**src/rtl/mm_result_collector.sv**
```systemverilog
// Result collector: captures MM result words into a slot buffer, then drains the full product in index order.
// Optional build macro MM_COLLECT_TRANSPOSE_EN drains column-major (index halves swapped) instead of row-major.
module mm_result_collector #(
    parameter int DATA_W = 18,
    parameter int ADDR_W = 4,
    parameter int DEPTH  = 16
) (
    input  logic              clk,
    input  logic              rst,
    input  logic              result_en,
    input  logic [ADDR_W-1:0] addr_P,
    input  logic [DATA_W-1:0] result,
    output logic [DATA_W-1:0] out_data,
    output logic              out_valid,
    input  logic              out_ready,
    output logic              out_last,
    output logic              busy,
    output logic              err
);

    typedef enum logic {COLLECT, DRAIN} state_t;

    state_t            state_q, state_d;
    logic [DATA_W-1:0] mem [DEPTH];
    logic [DEPTH-1:0]  mask_q;
    logic [DEPTH-1:0]  wr_onehot;
    logic [DEPTH-1:0]  mask_filled;
    logic [ADDR_W-1:0] rd_ptr_q;
    logic [ADDR_W-1:0] rd_idx;
    logic              err_q;
    logic              in_collect;
    logic              wr_fire;
    logic              hs;
    logic              last_hs;

    assign in_collect  = (state_q == COLLECT);
    assign wr_fire     = result_en && in_collect;
    assign wr_onehot   = {{(DEPTH-1){1'b0}}, 1'b1} << addr_P;
    // Fill detection includes the write landing this cycle
    assign mask_filled = mask_q | (wr_fire ? wr_onehot : '0);
    assign hs          = out_valid && out_ready;
    assign last_hs     = hs && out_last;
    assign err         = err_q;

`ifdef MM_COLLECT_TRANSPOSE_EN
    assign rd_idx = {rd_ptr_q[ADDR_W/2-1:0], rd_ptr_q[ADDR_W-1:ADDR_W/2]};
`else
    assign rd_idx = rd_ptr_q;
`endif

    // Storage carries no reset; the mask alone decides what is valid
    always_ff @(posedge clk) begin
        if (wr_fire)
            mem[addr_P] <= result;
    end

    always_ff @(posedge clk or negedge rst) begin
        if (!rst)
            state_q <= COLLECT;
        else
            state_q <= state_d;
    end

    always_comb begin
        state_d   = state_q;
        out_valid = 1'b0;
        busy      = 1'b0;
        out_last  = 1'b0;
        out_data  = '0;
        case (state_q)
            COLLECT: begin
                if (&mask_filled)
                    state_d = DRAIN;
            end
            DRAIN: begin
                out_valid = 1'b1;
                busy      = 1'b1;
                out_last  = (rd_ptr_q == ADDR_W'(DEPTH-1));
                out_data  = mem[rd_idx];
                if (last_hs)
                    state_d = COLLECT;
            end
            default: state_d = COLLECT;
        endcase
    end

    always_ff @(posedge clk or negedge rst) begin
        if (!rst) begin
            mask_q   <= '0;
            rd_ptr_q <= '0;
            err_q    <= 1'b0;
        end else begin
            if (in_collect) begin
                mask_q   <= mask_filled;
                rd_ptr_q <= '0;
            end else if (hs) begin
                rd_ptr_q <= last_hs ? '0 : rd_ptr_q + ADDR_W'(1);
                if (last_hs)
                    mask_q <= '0;
            end
            // Sticky: overwrite of a filled slot, or any write attempted while draining
            if ((result_en && !in_collect) || (wr_fire && |(mask_q & wr_onehot)))
                err_q <= 1'b1;
        end
    end

endmodule

```
**config.mk**
```make
export PLATFORM = asap7
export DESIGN_NAME = mm_result_collector
export DESIGN_NICKNAME = d
export VERILOG_FILES = /design/src/rtl/mm_result_collector.sv
export SDC_FILE = /design/constraint.sdc
export NUM_CORES = 1
export LEC_CHECK = 0
export ABC_CLOCK_PERIOD_IN_PS = 540
export BUFFER_PORTS_ARGS = -buffer_cell BUFx4_ASAP7_75t_R
export CAP_MARGIN = 30
export CORE_ASPECT_RATIO = 0.6
export CORE_UTILIZATION = 50
export CORNER = BC
export DETAILED_ROUTE_END_ITERATION = 12
export PLACE_DENSITY = 0.69
export SLEW_MARGIN = 20
export SYNTH_ARGS = -nofsm -noshare
export SYNTH_HDL_FRONTEND = slang
export SYNTH_SLANG_ARGS = --single-unit
```
**constraint.sdc**
```tcl
# times in ps, capacitances in fF
create_clock -name clk -period 540 [get_ports clk]
set_input_delay 108 -clock clk [delete_from_list [all_inputs] [get_ports clk]]
set_output_delay 108 -clock clk [all_outputs]
set_load 2 [all_outputs]
```
==> results by group, run 1 <==
Outcome
  • Status: finished, final reports clean

Logic synthesis
  • Warnings, synthesis: 1
  • Cells after synthesis: 1706
  • Synth area leaders: DFFHQNx1 39%, AO21x1 16%, NOR2x1 12%, BUFx2 4.7%, AND2x2 4.3%
  • Synth cell count leaders: 391 x AO21x1, 296 x NOR2x1, 288 x DFFHQNx1
  • Sequential area share after synthesis: 0.434
  • Async SR Flop Fraction: 0.0710
  • Seq cells post-synth: 310
  • Mapped cell area: 213 µm²
  • Library cells used by synthesis: 27
  • Top-area cell type share of the netlist area: 0.395
  • Main synth FF type: DFFHQNx1
  • Mean Syn Cell Area: 0.125 µm²
  • Dominant cell type by area after synthesis: DFFHQNx1
  • Cell with the most instances after synthesis: AO21x1

Setup path
  • Crit path capture type: output port
  • Data arrival time of the critical path: 389 ps
  • Crit path kind: reg2out
  • Critical Path Max Stage Delay: 54 ps
  • Buffer and inverter count on the worst path: 4
  • Internal reg-to-reg setup slack: 219 ps
  • CP cell instances: BUFx24, BUFx24, NAND2x1, OA211x2, INVx1, OA211x2, OR3x1, AOI21x1, BUFx4
  • Startpoint type of the worst setup path: register
  • Delay-heaviest family, CP: buffers and inverters
  • CP required: 432 ps
  • Slowest cell on the critical path: DFFASRHQNx1
  • Worst-path fanout max: 95

Detailed routing
  • Drt wl/cell: 2.48 µm
  • M2 WL: 1.96 mm
  • WL M4: 429 µm
  • M3 WL: 2.02 mm
  • Drt drc: 0
  • Vias: 14300
  • DRT antenna net count: 0
  • Drt first pass iters: 4
  • Wirelength, routed: 4.52 mm
  • 1st-iter DRT viols: 295
  • Vias per inst: 7.84

Finish
  • Post-Layout Cell Count: 1823
  • Nets: 1694
  • Fraction of layout cells with a size suffix above 1: 0.202
  • Area Growth Syn to Fin: 4.27%
  • Ant diodes: 0

Die
  • Num rows: 58
  • Die Y: 18.0 µm
  • Initial Util: 0.511
  • Core area: 416 µm²
  • Die area: 514 µm²
  • I/O pin total: 48
  • Die Wd: 28.6 µm

Pwr
  • P_sw: 1.01 mW
  • Internal Power: 2.40 mW
  • Clock power share: 0.183
  • Peak VDD IR: 7770 µV
  • Pwr/cell area: 15400 nW/µm²
  • Static Leak: 137 nW
  • Share of power burned in registers: 0.456
  • Switch share: 0.296
  • Gate power share: 0.362

STA
  • Final TNS setup: 0 ps
  • Final setup viols: 0
  • Max Clock Skew: 7.27 ps
  • Fmax: 2010 MHz
  • Slew margin rel.: 0.463
  • Fin. Hold Viols: 0
  • RSZ-0062 raised after global routing: no
  • Max Slew Vio Count: 0
  • Minimum clock period: 497 ps
  • Worst-Margin Slew: 172 ps
  • Crit share post-route: 0.921

CTS
  • Clock Latency Late Sink: 67 ps
  • Clock transition at path regs: 15 ps
  • Root buf cell: BUFx8
  • Max Root-Sink Buffers: 3
  • Post-cts hold buffer count: 0
  • Post-CTS setup buffer count: 0
  • Total CTS buffers: 16
  • CTS tree: built
  • H-tree depth: 1
  • Number of clock sinks: 310

Run
  • Max-capacitance violation count: 0

Placement
  • Placed insts: 1793
  • PortBufs: 47
  • Final GP Congestion: 0.552
  • Post-DP HPWL: 2.51 mm

Global routing
  • Vias in the first global route: 12300
  • Largest net degree at the start of global routing: 221
  • First-pass GRT wire length: 6.76 mm
  • GRT overflow: 0
  • Global Route Usage Sum: 0.102

Min path
  • HP Class: reg2reg
registers in the layout (all words and copies together) (netlist names):
signal and cells:
rd_idx 4, state_q 1, mem 288, mask_q 16, err 1
timing repair:
item / 4_1_cts / 5_1_grt
endpoints found under the setup margin: 0 / 3
hold endpoints to repair: 0 / 0
gates resized for setup: 0 / 1
placed cells by master, fill, tap and decap left out, types with 3 or more instances in the layout:
cell type,netlist,routed
AO21x1,391,391
NOR2x1,296,296
DFFHQNx1,288,288
INVx1,107,106
AND2x2,104,103
NAND2x1,78,78
OA211x2,78,78
OA21x2,53,53
BUFx4,2,47
OR3x1,42,42
AND3x1,41,41
OAI21x1,34,34
DFFASRHQNx1,22,22
TIEHIx1,1,22
BUFx16f,0,18
BUFx3,2,11
AND4x1,8,8
OR2x2,7,7
OR4x1,4,4
INVx3,0,4
BUFx8,0,3
BUFx24,0,3
per-layer routing:
layer	part of all wire	global-route usage	vias to the layer above
M7	0	0	-
M4	0.095	0.0228	87
M2	0.43	0.267	7880
M1	-	-	5538
M3	0.45	0.194	779
M6	0	0	0
M5	0.023	0.0166	0
kinds of logic after synthesis:
logic type                Yosys count  synth area share
AOI/OAI and AO/OA                 560             0.250
xor gates and xnor gates            1          0.000754
buffers and inverters             250            0.0725
DFF                               310             0.434
other                               1          0.000206
and+or+nand+nor                   584             0.242
path summary, 6_finish.rpt:
kind,from,endpoint,depth (start not counted)
setup / recovery,rd_idx[0],out_data[0],9
hold / removal,err,err,1
setup reg to reg,rd_idx[0],mask_q[14],6
hold reg to reg,err,err,1
max in group asynchronous,rst,rd_idx[3],1
min in group asynchronous,rst,mask_q[2],1
power by group through the flow:
stage	sequential, mW	combinational (mW)	clock, mW
finish	1.55	1.23	0.621
CTS	1.55	1.21	0.623
detailed placement	1.58	1.20	0
floorplan	1.56	1.11	0
global placement	1.58	1.19	0
global route	1.57	1.29	0.646
layout make-up:
| class | instances | area, µm² |
|---|---|---|
| tie cells | 22 | 0.962 |
| repair buffers | 66 | 8.21 |
| fillers | 2137 | 194 |
| multi-input cells | 1145 | 105 |
| well taps | 146 | 4.26 |
| inverters | 107 | 4.69 |
| flip-flops and latches | 310 | 92.3 |
| clock buffers | 22 | 5.95 |
| clock inverters | 5 | 0.408 |
metrics by stage:
stage,util,power (mW),cell area [µm²],setup slack (ps),hold WS [ps]
floorplan,-,2.67,214,237,35.8
global placement,0.513,2.76,214,157,37.7
detailed placement,0.515,2.78,214,159,37.7
CTS,0.530,3.38,221,84.8,37.8
global route,0.533,3.50,222,16.3,39.4
finish,0.533,3.40,222,42.7,37.7
Note: power is estimated with default switching activity, not from simulation.
==> run 2: changes to the inputs <==
--- a/config.mk
+++ b/config.mk
@@ -8,7 +8,7 @@
 export ABC_CLOCK_PERIOD_IN_PS = 540
 export BUFFER_PORTS_ARGS = -buffer_cell BUFx4_ASAP7_75t_R
 export CAP_MARGIN = 30
-export CORE_ASPECT_RATIO = 0.6
+export CORE_ASPECT_RATIO = 0.8
 export CORE_UTILIZATION = 50
 export CORNER = BC
 export DETAILED_ROUTE_END_ITERATION = 12
==> run 2 against run 1 <==
  * Design area grew 0.16%
  * Highest routed layer unchanged
  * Worst setup slack worse by 15 ps
  * Via count decreased by 1.2%
  * Clock power grew 11%
==> results by group, run 2 (same netlist as run 1, synthesis figures left out) <==
Die
  • Die area: 512 µm² (was 514 µm²)
  • Core area: 422 µm² (was 416 µm²)
  • I/O pin total: 48 (unchanged)
  • Num rows: 68 (was 58)
  • Die Wd: 25.1 µm (was 28.6 µm)
  • Die Y: 20.4 µm (was 18.0 µm)
  • Initial Util: 0.504 (was 0.511)

CTS
  • CTS tree: built (unchanged)
  • H-tree depth: 1 (unchanged)
  • Post-CTS setup buffer count: 0 (unchanged)
  • Clock transition at path regs: 17 ps (was 15 ps)
  • Resized cells post-CTS: 0 (unchanged)
  • Root buf cell: BUFx8 (unchanged)
  • Number of clock sinks: 310 (unchanged)
  • Post-cts hold buffer count: 0 (unchanged)
  • Max Root-Sink Buffers: 3 (unchanged)
  • Clock Latency Late Sink: 65 ps (was 67 ps)
  • Total CTS buffers: 17 (was 16)

Setup path
  • CP required: 432 ps (about the same)
  • Crit path capture type: output port (unchanged)
  • Data arrival time of the critical path: 404 ps (was 389 ps)
  • CP cell instances: BUFx6f, BUFx16f, AND2x2, AO21x1, OA21x2, OAI21x1, AND3x1, OA21x2, BUFx4 (was BUFx24, BUFx24, NAND2x1, OA211x2, INVx1, OA211x2, OR3x1, AOI21x1, BUFx4)
  • Slowest cell on the critical path: DFFASRHQNx1 (unchanged)
  • Startpoint type of the worst setup path: register (unchanged)
  • Worst-path fanout max: 73 (was 95)
  • Crit path kind: reg2out (unchanged)
  • Most used cell, CP: OA21x2
  • Critical Path Max Stage Delay: 68 ps (was 54 ps)

Finish
  • Area of the multi-input gates: 105 µm² (about the same)
  • Fill cells: 2140 (was 2137)
  • Largest register FFs: 288 (unchanged)
  • Fin util: 0.526 (was 0.533)
  • Fraction of layout cells with a size suffix above 1: 0.203 (was 0.202)
  • Ant diodes: 0 (unchanged)
  • Nets: 1695 (was 1694)
  • Biggest register: mem (unchanged)
  • Commonest non-fill, non-tap cell in the layout: AO21x1 (unchanged)
  • Area Growth Syn to Fin: 4.44% (was 4.27%)
  • Storage cell area: 92.3 µm² (unchanged)
  • Most frequent cells in the layout: 391 x AO21x1, 296 x NOR2x1, 288 x DFFHQNx1 (unchanged)

Min path
  • HP Class: reg2reg (unchanged)

Placement
  • Worst slack at placement: 145 ps (was 159 ps)
  • Final GP Congestion: 0.552 (about the same)
  • PortBufs: 47 (unchanged)
  • Post-DP HPWL: 2.48 mm (was 2.51 mm)

Detailed routing
  • Vias per inst: 7.78 (was 7.84)
  • Drt drc: 0 (unchanged)
  • Vias: 14100 (was 14300)
  • Drt first pass iters: 4 (unchanged)
  • Drt wl/cell: 2.47 µm (was 2.48 µm)
  • DRT antenna net count: 0 (unchanged)
  • 1st-iter DRT viols: 295 (unchanged)
  • Wirelength, routed: 4.47 mm (was 4.52 mm)

Pwr
  • Clock power share: 0.200 (was 0.183)
  • P_sw: 1.01 mW (about the same)
  • Internal Power: 2.44 mW (was 2.40 mW)
  • Peak VDD IR: 4240 µV (was 7770 µV)
  • Pwr/cell area: 15500 nW/µm² (was 15400 nW/µm²)
  • Static Leak: 136 nW (was 137 nW)
  • Switch share: 0.293 (was 0.296)
  • Gate power share: 0.350 (was 0.362)
  • Share of power burned in registers: 0.450 (was 0.456)

STA
  • RSZ-0062 raised after global routing: no (unchanged)
  • Worst hold slack: 38.0 ps (was 37.7 ps)
  • Fmax: 1950 MHz (was 2010 MHz)
  • Fin. Hold Viols: 0 (unchanged)
  • Minimum setup slack in the final design: 27.7 ps (was 42.7 ps)
  • Final setup viols: 0 (unchanged)
  • Slew margin rel.: 0.397 (was 0.463)
  • Max Slew Vio Count: 0 (unchanged)
  • Worst-Margin Slew: 193 ps (was 172 ps)
  • Crit share post-route: 0.949 (was 0.921)
  • Max Clock Skew: 5.35 ps (was 7.27 ps)
  • Minimum clock period: 512 ps (was 497 ps)
  • Final TNS setup: 0 ps (unchanged)

Global routing
  • Largest net degree at the start of global routing: 135 (was 221)
  • Vias in the first global route: 12200 (was 12300)
  • GRT overflow: 0 (unchanged)
  • Global Route Usage Sum: 0.105 (was 0.102)
  • First-pass GRT wire length: 6.84 mm (was 6.76 mm)

Run
  • Max-capacitance violation count: 0 (unchanged)

Outcome
  • Status: finished, final reports clean (unchanged)
## run 2: cell types whose count changed in the layout (fill, tap and decap cells not counted), sizes merged
cell | before | now
BUF | 88 | 90
CKINVDC | 0 | 2
INV | 112 | 110
## run 2: area by class of cell
type,instances,share of cell area
clock buffers,24,0.0311
clock inverters,5,0.00433
inverters,107,0.0211
multi-input cells,1145,0.472
flip-flops and latches,310,0.416
well taps,136,0.0179
tie cells,22,0.00433
repair buffers,66,0.0333
## run 2: final timing paths
kind / endpoint / startpoint / cells after the start / slack (ps)
setup reg to reg: state_q / state_q / 6 / 251
min in group asynchronous: err / rst / 1 / 47
hold / removal: err / err / 1 / 38
hold reg to reg: err / err / 1 / 38
max in group asynchronous: mask_q[15] / rst / 1 / 476
setup / recovery: out_data[8] / rd_idx[0] / 9 / 28
## run 2: power by group through the flow
stage               combinational, mW  clock (mW)  sequential (mW)
floorplan                        1.11           0             1.56
global placement                 1.18           0             1.58
detailed placement               1.19           0             1.58
CTS                              1.19       0.697             1.55
global route                     1.26       0.721             1.57
finish                           1.21       0.691             1.55
## run 2: metrics by stage
stage | std cells | cell area, µm² | power (mW)
2_1_floorplan | 1727 | 214 | 2.67
3_3_place_gp | 1783 | 213 | 2.76
3_5_place_dp | 1783 | 213 | 2.77
4_1_cts | 1812 | 221 | 3.44
5_1_grt | 1815 | 222 | 3.55
6_report | 1815 | 222 | 3.45
## run 2: per-layer routing
metal	part of all wire	wire [µm]	global-route usage
M4	0.092	412	0.0248
M3	0.46	2050	0.206
M7	0	0	0
M5	0.019	87	0.0139
M6	0	0	0
M2	0.43	1920	0.269
## run 2: critical path: cells and delay by family, from the launching register on
family / cells / cell delay [ps]
compound gates: 4 / 55
buf+inv: 3 / 91
flops: 1 / 68
simple gates: 2 / 55
==> run 3: changes to the inputs <==
--- a/config.mk
+++ b/config.mk
@@ -6,7 +6,7 @@
 export NUM_CORES = 1
 export LEC_CHECK = 0
 export ABC_CLOCK_PERIOD_IN_PS = 540
-export BUFFER_PORTS_ARGS = -buffer_cell BUFx4_ASAP7_75t_R
+export BUFFER_PORTS_ARGS = -buffer_cell BUFx2_ASAP7_75t_R
 export CAP_MARGIN = 30
 export CORE_ASPECT_RATIO = 0.8
 export CORE_UTILIZATION = 50
==> run 3 against run 2 <==
  * Sequential share of layout area is 0.53 points higher
  * Register-to-register slack worse by 7 ps
  * Largest power group unchanged
  * Non-clock buffer count is 1 lower
  * Largest cell class unchanged
  * Clock power is 6.7% lower
  * Routed wire length is 1.4% lower
  * Global-route usage is 0.29 points lower
  * Cell count hardly changed
  * Combinational power hardly changed
  * Via count is 0.12% lower
==> results by group, run 3 (same netlist as run 1, synthesis figures left out) <==
Detailed routing
  • Drt wl/cell: 2.43 µm (was 2.47 µm)
  • Vias: 14100 (about the same)
  • 1st-iter DRT viols: 336 (was 295)
  • DRT antenna net count: 0 (unchanged)
  • Drt first pass iters: 4 (unchanged)
  • Vias per inst: 7.77 (was 7.78)
  • Wirelength, routed: 4.41 mm (was 4.47 mm)
  • Drt drc: 0 (unchanged)

Setup path
  • CP required: 432 ps (about the same)
  • CP startpoint: rd_idx[0] (unchanged)
  • Worst-path fanout max: 108 (was 73)
  • Critical Path End: out_data[8] (unchanged)
  • Most used cell, CP: OA21x2 (unchanged)
  • Crit path kind: reg2out (unchanged)
  • R2R cell count: 8 (was 6)
  • Internal reg-to-reg setup slack: 243 ps (was 251 ps)
  • Data arrival time of the critical path: 351 ps (was 404 ps)
  • Reg-to-reg startpoint: state_q (unchanged)
  • Slowest cell on the critical path: DFFASRHQNx1 (unchanged)
  • Worst reg2reg endpoint: state_q (unchanged)
  • Startpoint type of the worst setup path: register (unchanged)
  • Critical Path Max Stage Delay: 56 ps (was 68 ps)
  • Crit path capture type: output port (unchanged)
  • CP cell instances: BUFx6f, AND2x2, AO21x1, OA21x2, OAI21x1, AND3x1, OA21x2, BUFx2 (was BUFx6f, BUFx16f, AND2x2, AO21x1, OA21x2, OAI21x1, AND3x1, OA21x2, BUFx4)

STA
  • Fmax: 2180 MHz (was 1950 MHz)
  • Final TNS setup: 0 ps (unchanged)
  • Slew margin rel.: 0.320 (was 0.397)
  • Final setup viols: 0 (unchanged)
  • Minimum clock period: 459 ps (was 512 ps)
  • Max Slew Vio Count: 0 (unchanged)
  • Crit share post-route: 0.849 (was 0.949)
  • Worst-Margin Slew: 218 ps (was 193 ps)
  • RSZ-0062 raised after global routing: no (unchanged)
  • Fin. Hold Viols: 0 (unchanged)
  • Max Clock Skew: 5.68 ps (was 5.35 ps)

Finish
  • Ant diodes: 0 (unchanged)
  • Post-Layout Cell Count: 1814 (was 1815)
  • Nets: 1694 (was 1695)
  • Fin util: 0.519 (was 0.526)
  • Largest register FFs: 288 (unchanged)
  • Fraction of layout cells with a size suffix above 1: 0.203 (about the same)
  • Most frequent cells in the layout: 391 x AO21x1, 296 x NOR2x1, 288 x DFFHQNx1 (unchanged)
  • Biggest register: mem (unchanged)
  • Fill cells: 2160 (was 2140)
  • Commonest non-fill, non-tap cell in the layout: AO21x1 (unchanged)
  • Area Growth Syn to Fin: 3.12% (was 4.44%)
  • Final instance area: 219 µm² (was 222 µm²)

Pwr
  • Switch share: 0.294 (was 0.293)
  • Pwr/cell area: 15500 nW/µm² (about the same)
  • Internal Power: 2.40 mW (was 2.44 mW)
  • Static Leak: 133 nW (was 136 nW)
  • Peak VDD IR: 4190 µV (was 4240 µV)
  • Gate power share: 0.354 (was 0.350)
  • P_sw: 1000 µW (was 1.01 mW)
  • Share of power burned in registers: 0.456 (was 0.450)
  • Clock power share: 0.190 (was 0.200)

Global routing
  • GRT overflow: 0 (unchanged)
  • Vias in the first global route: 12100 (was 12200)
  • Largest net degree at the start of global routing: 109 (was 135)
  • Global Route Usage Sum: 0.103 (was 0.105)
  • First-pass GRT wire length: 6.68 mm (was 6.84 mm)

CTS
  • Total CTS buffers: 17 (unchanged)
  • Post-cts hold buffer count: 0 (unchanged)
  • H-tree depth: 1 (unchanged)
  • CTS tree: built (unchanged)
  • Post-CTS setup buffer count: 0 (unchanged)
  • Clock transition at path regs: 18 ps (was 17 ps)
  • Root buf cell: BUFx8 (unchanged)
  • Number of clock sinks: 310 (unchanged)
  • Resized cells post-CTS: 0 (unchanged)
  • Max Root-Sink Buffers: 3 (unchanged)
  • Clock Latency Late Sink: 66 ps (was 65 ps)

Placement
  • PortBufs: 47 (unchanged)
  • Final GP Congestion: 0.557 (was 0.552)
  • Post-DP HPWL: 2.43 mm (was 2.48 mm)
  • Placed insts: 1783 (unchanged)
  • Post-place instance area: 212 µm² (was 213 µm²)

Die
  • Num rows: 68 (unchanged)
  • I/O pin total: 48 (unchanged)
  • Die Y: 20.4 µm (unchanged)
  • Die area: 512 µm² (unchanged)
  • Core area: 422 µm² (unchanged)
  • Initial Util: 0.504 (unchanged)
  • Die Wd: 25.1 µm (unchanged)

Run
  • Max-capacitance violation count: 0 (unchanged)

Min path
  • HP Class: reg2reg (unchanged)
  • Hold depth: 1 (unchanged)

Outcome
  • Status: finished, final reports clean (unchanged)
-- run 3: cell types whose count changed in the layout (fill, tap and decap cells not counted), sizes merged --
cell / previous run / this run
BUF: 90 / 91
CKINVDC: 2 / 0
-- run 3: power by group through the flow --
stage	registers, mW	logic [mW]	clock network (mW)
3_5_place_dp	1.58	1.18	0
6_report	1.55	1.21	0.645
5_1_grt	1.57	1.26	0.672
4_1_cts	1.55	1.19	0.650
3_3_place_gp	1.58	1.18	0
2_1_floorplan	1.56	1.11	0
-- run 3: metrics by stage --
stage               setup WS [ps]  hold slack, ps  power [mW]
finish                       81.5            38.0        3.40
global placement              170            37.5        2.76
detailed placement            169            37.2        2.76
global route                 74.7            38.9        3.50
CTS                          99.4            37.9        3.39
floorplan                     237            35.8        2.67
-- run 3: cell type report --
| cell class | count | area, µm² | area share |
|---|---|---|---|
| Tie cell | 22 | 0.962 | 0.00439 |
| Clock inverter | 3 | 0.306 | 0.00140 |
| Sequential cell | 310 | 92.3 | 0.421 |
| Multi-Input combinational cell | 1145 | 105 | 0.478 |
| Inverter | 107 | 4.69 | 0.0214 |
| Tap cell | 136 | 3.97 | 0.0181 |
| Clock buffer | 26 | 6.52 | 0.0297 |
| Timing Repair Buffer | 65 | 5.64 | 0.0257 |
-- run 3: routing by layer --
metal / track usage / wire (µm) / vias up
M3: 0.196 / 1990 / 733
M1: - / - / 5539
M4: 0.0229 / 437 / 73
M5: 0.0139 / 87 / 0
M7: 0 / 0 / -
M2: 0.267 / 1890 / 7757
M6: 0 / 0 / 0
-- run 3: worst min path at each step --
stage | start | endpoint | slack, ps
6_report | err | err | 38
5_1_grt | err | err | 39
4_1_cts | err | err | 38
3_5_place_dp | err | err | 37
3_3_place_gp | err | err | 38
2_1_floorplan | err | err | 36
-- run 3: critical path: cells and delay by family (launching register included) --
| kind | cells | cell delay [ps] |
|---|---|---|
| AND/OR/NAND/NOR | 2 | 65 |
| AO/OA/AOI/OAI | 4 | 58 |
| flip-flops | 1 | 56 |
| buffers and inverters | 2 | 45 |
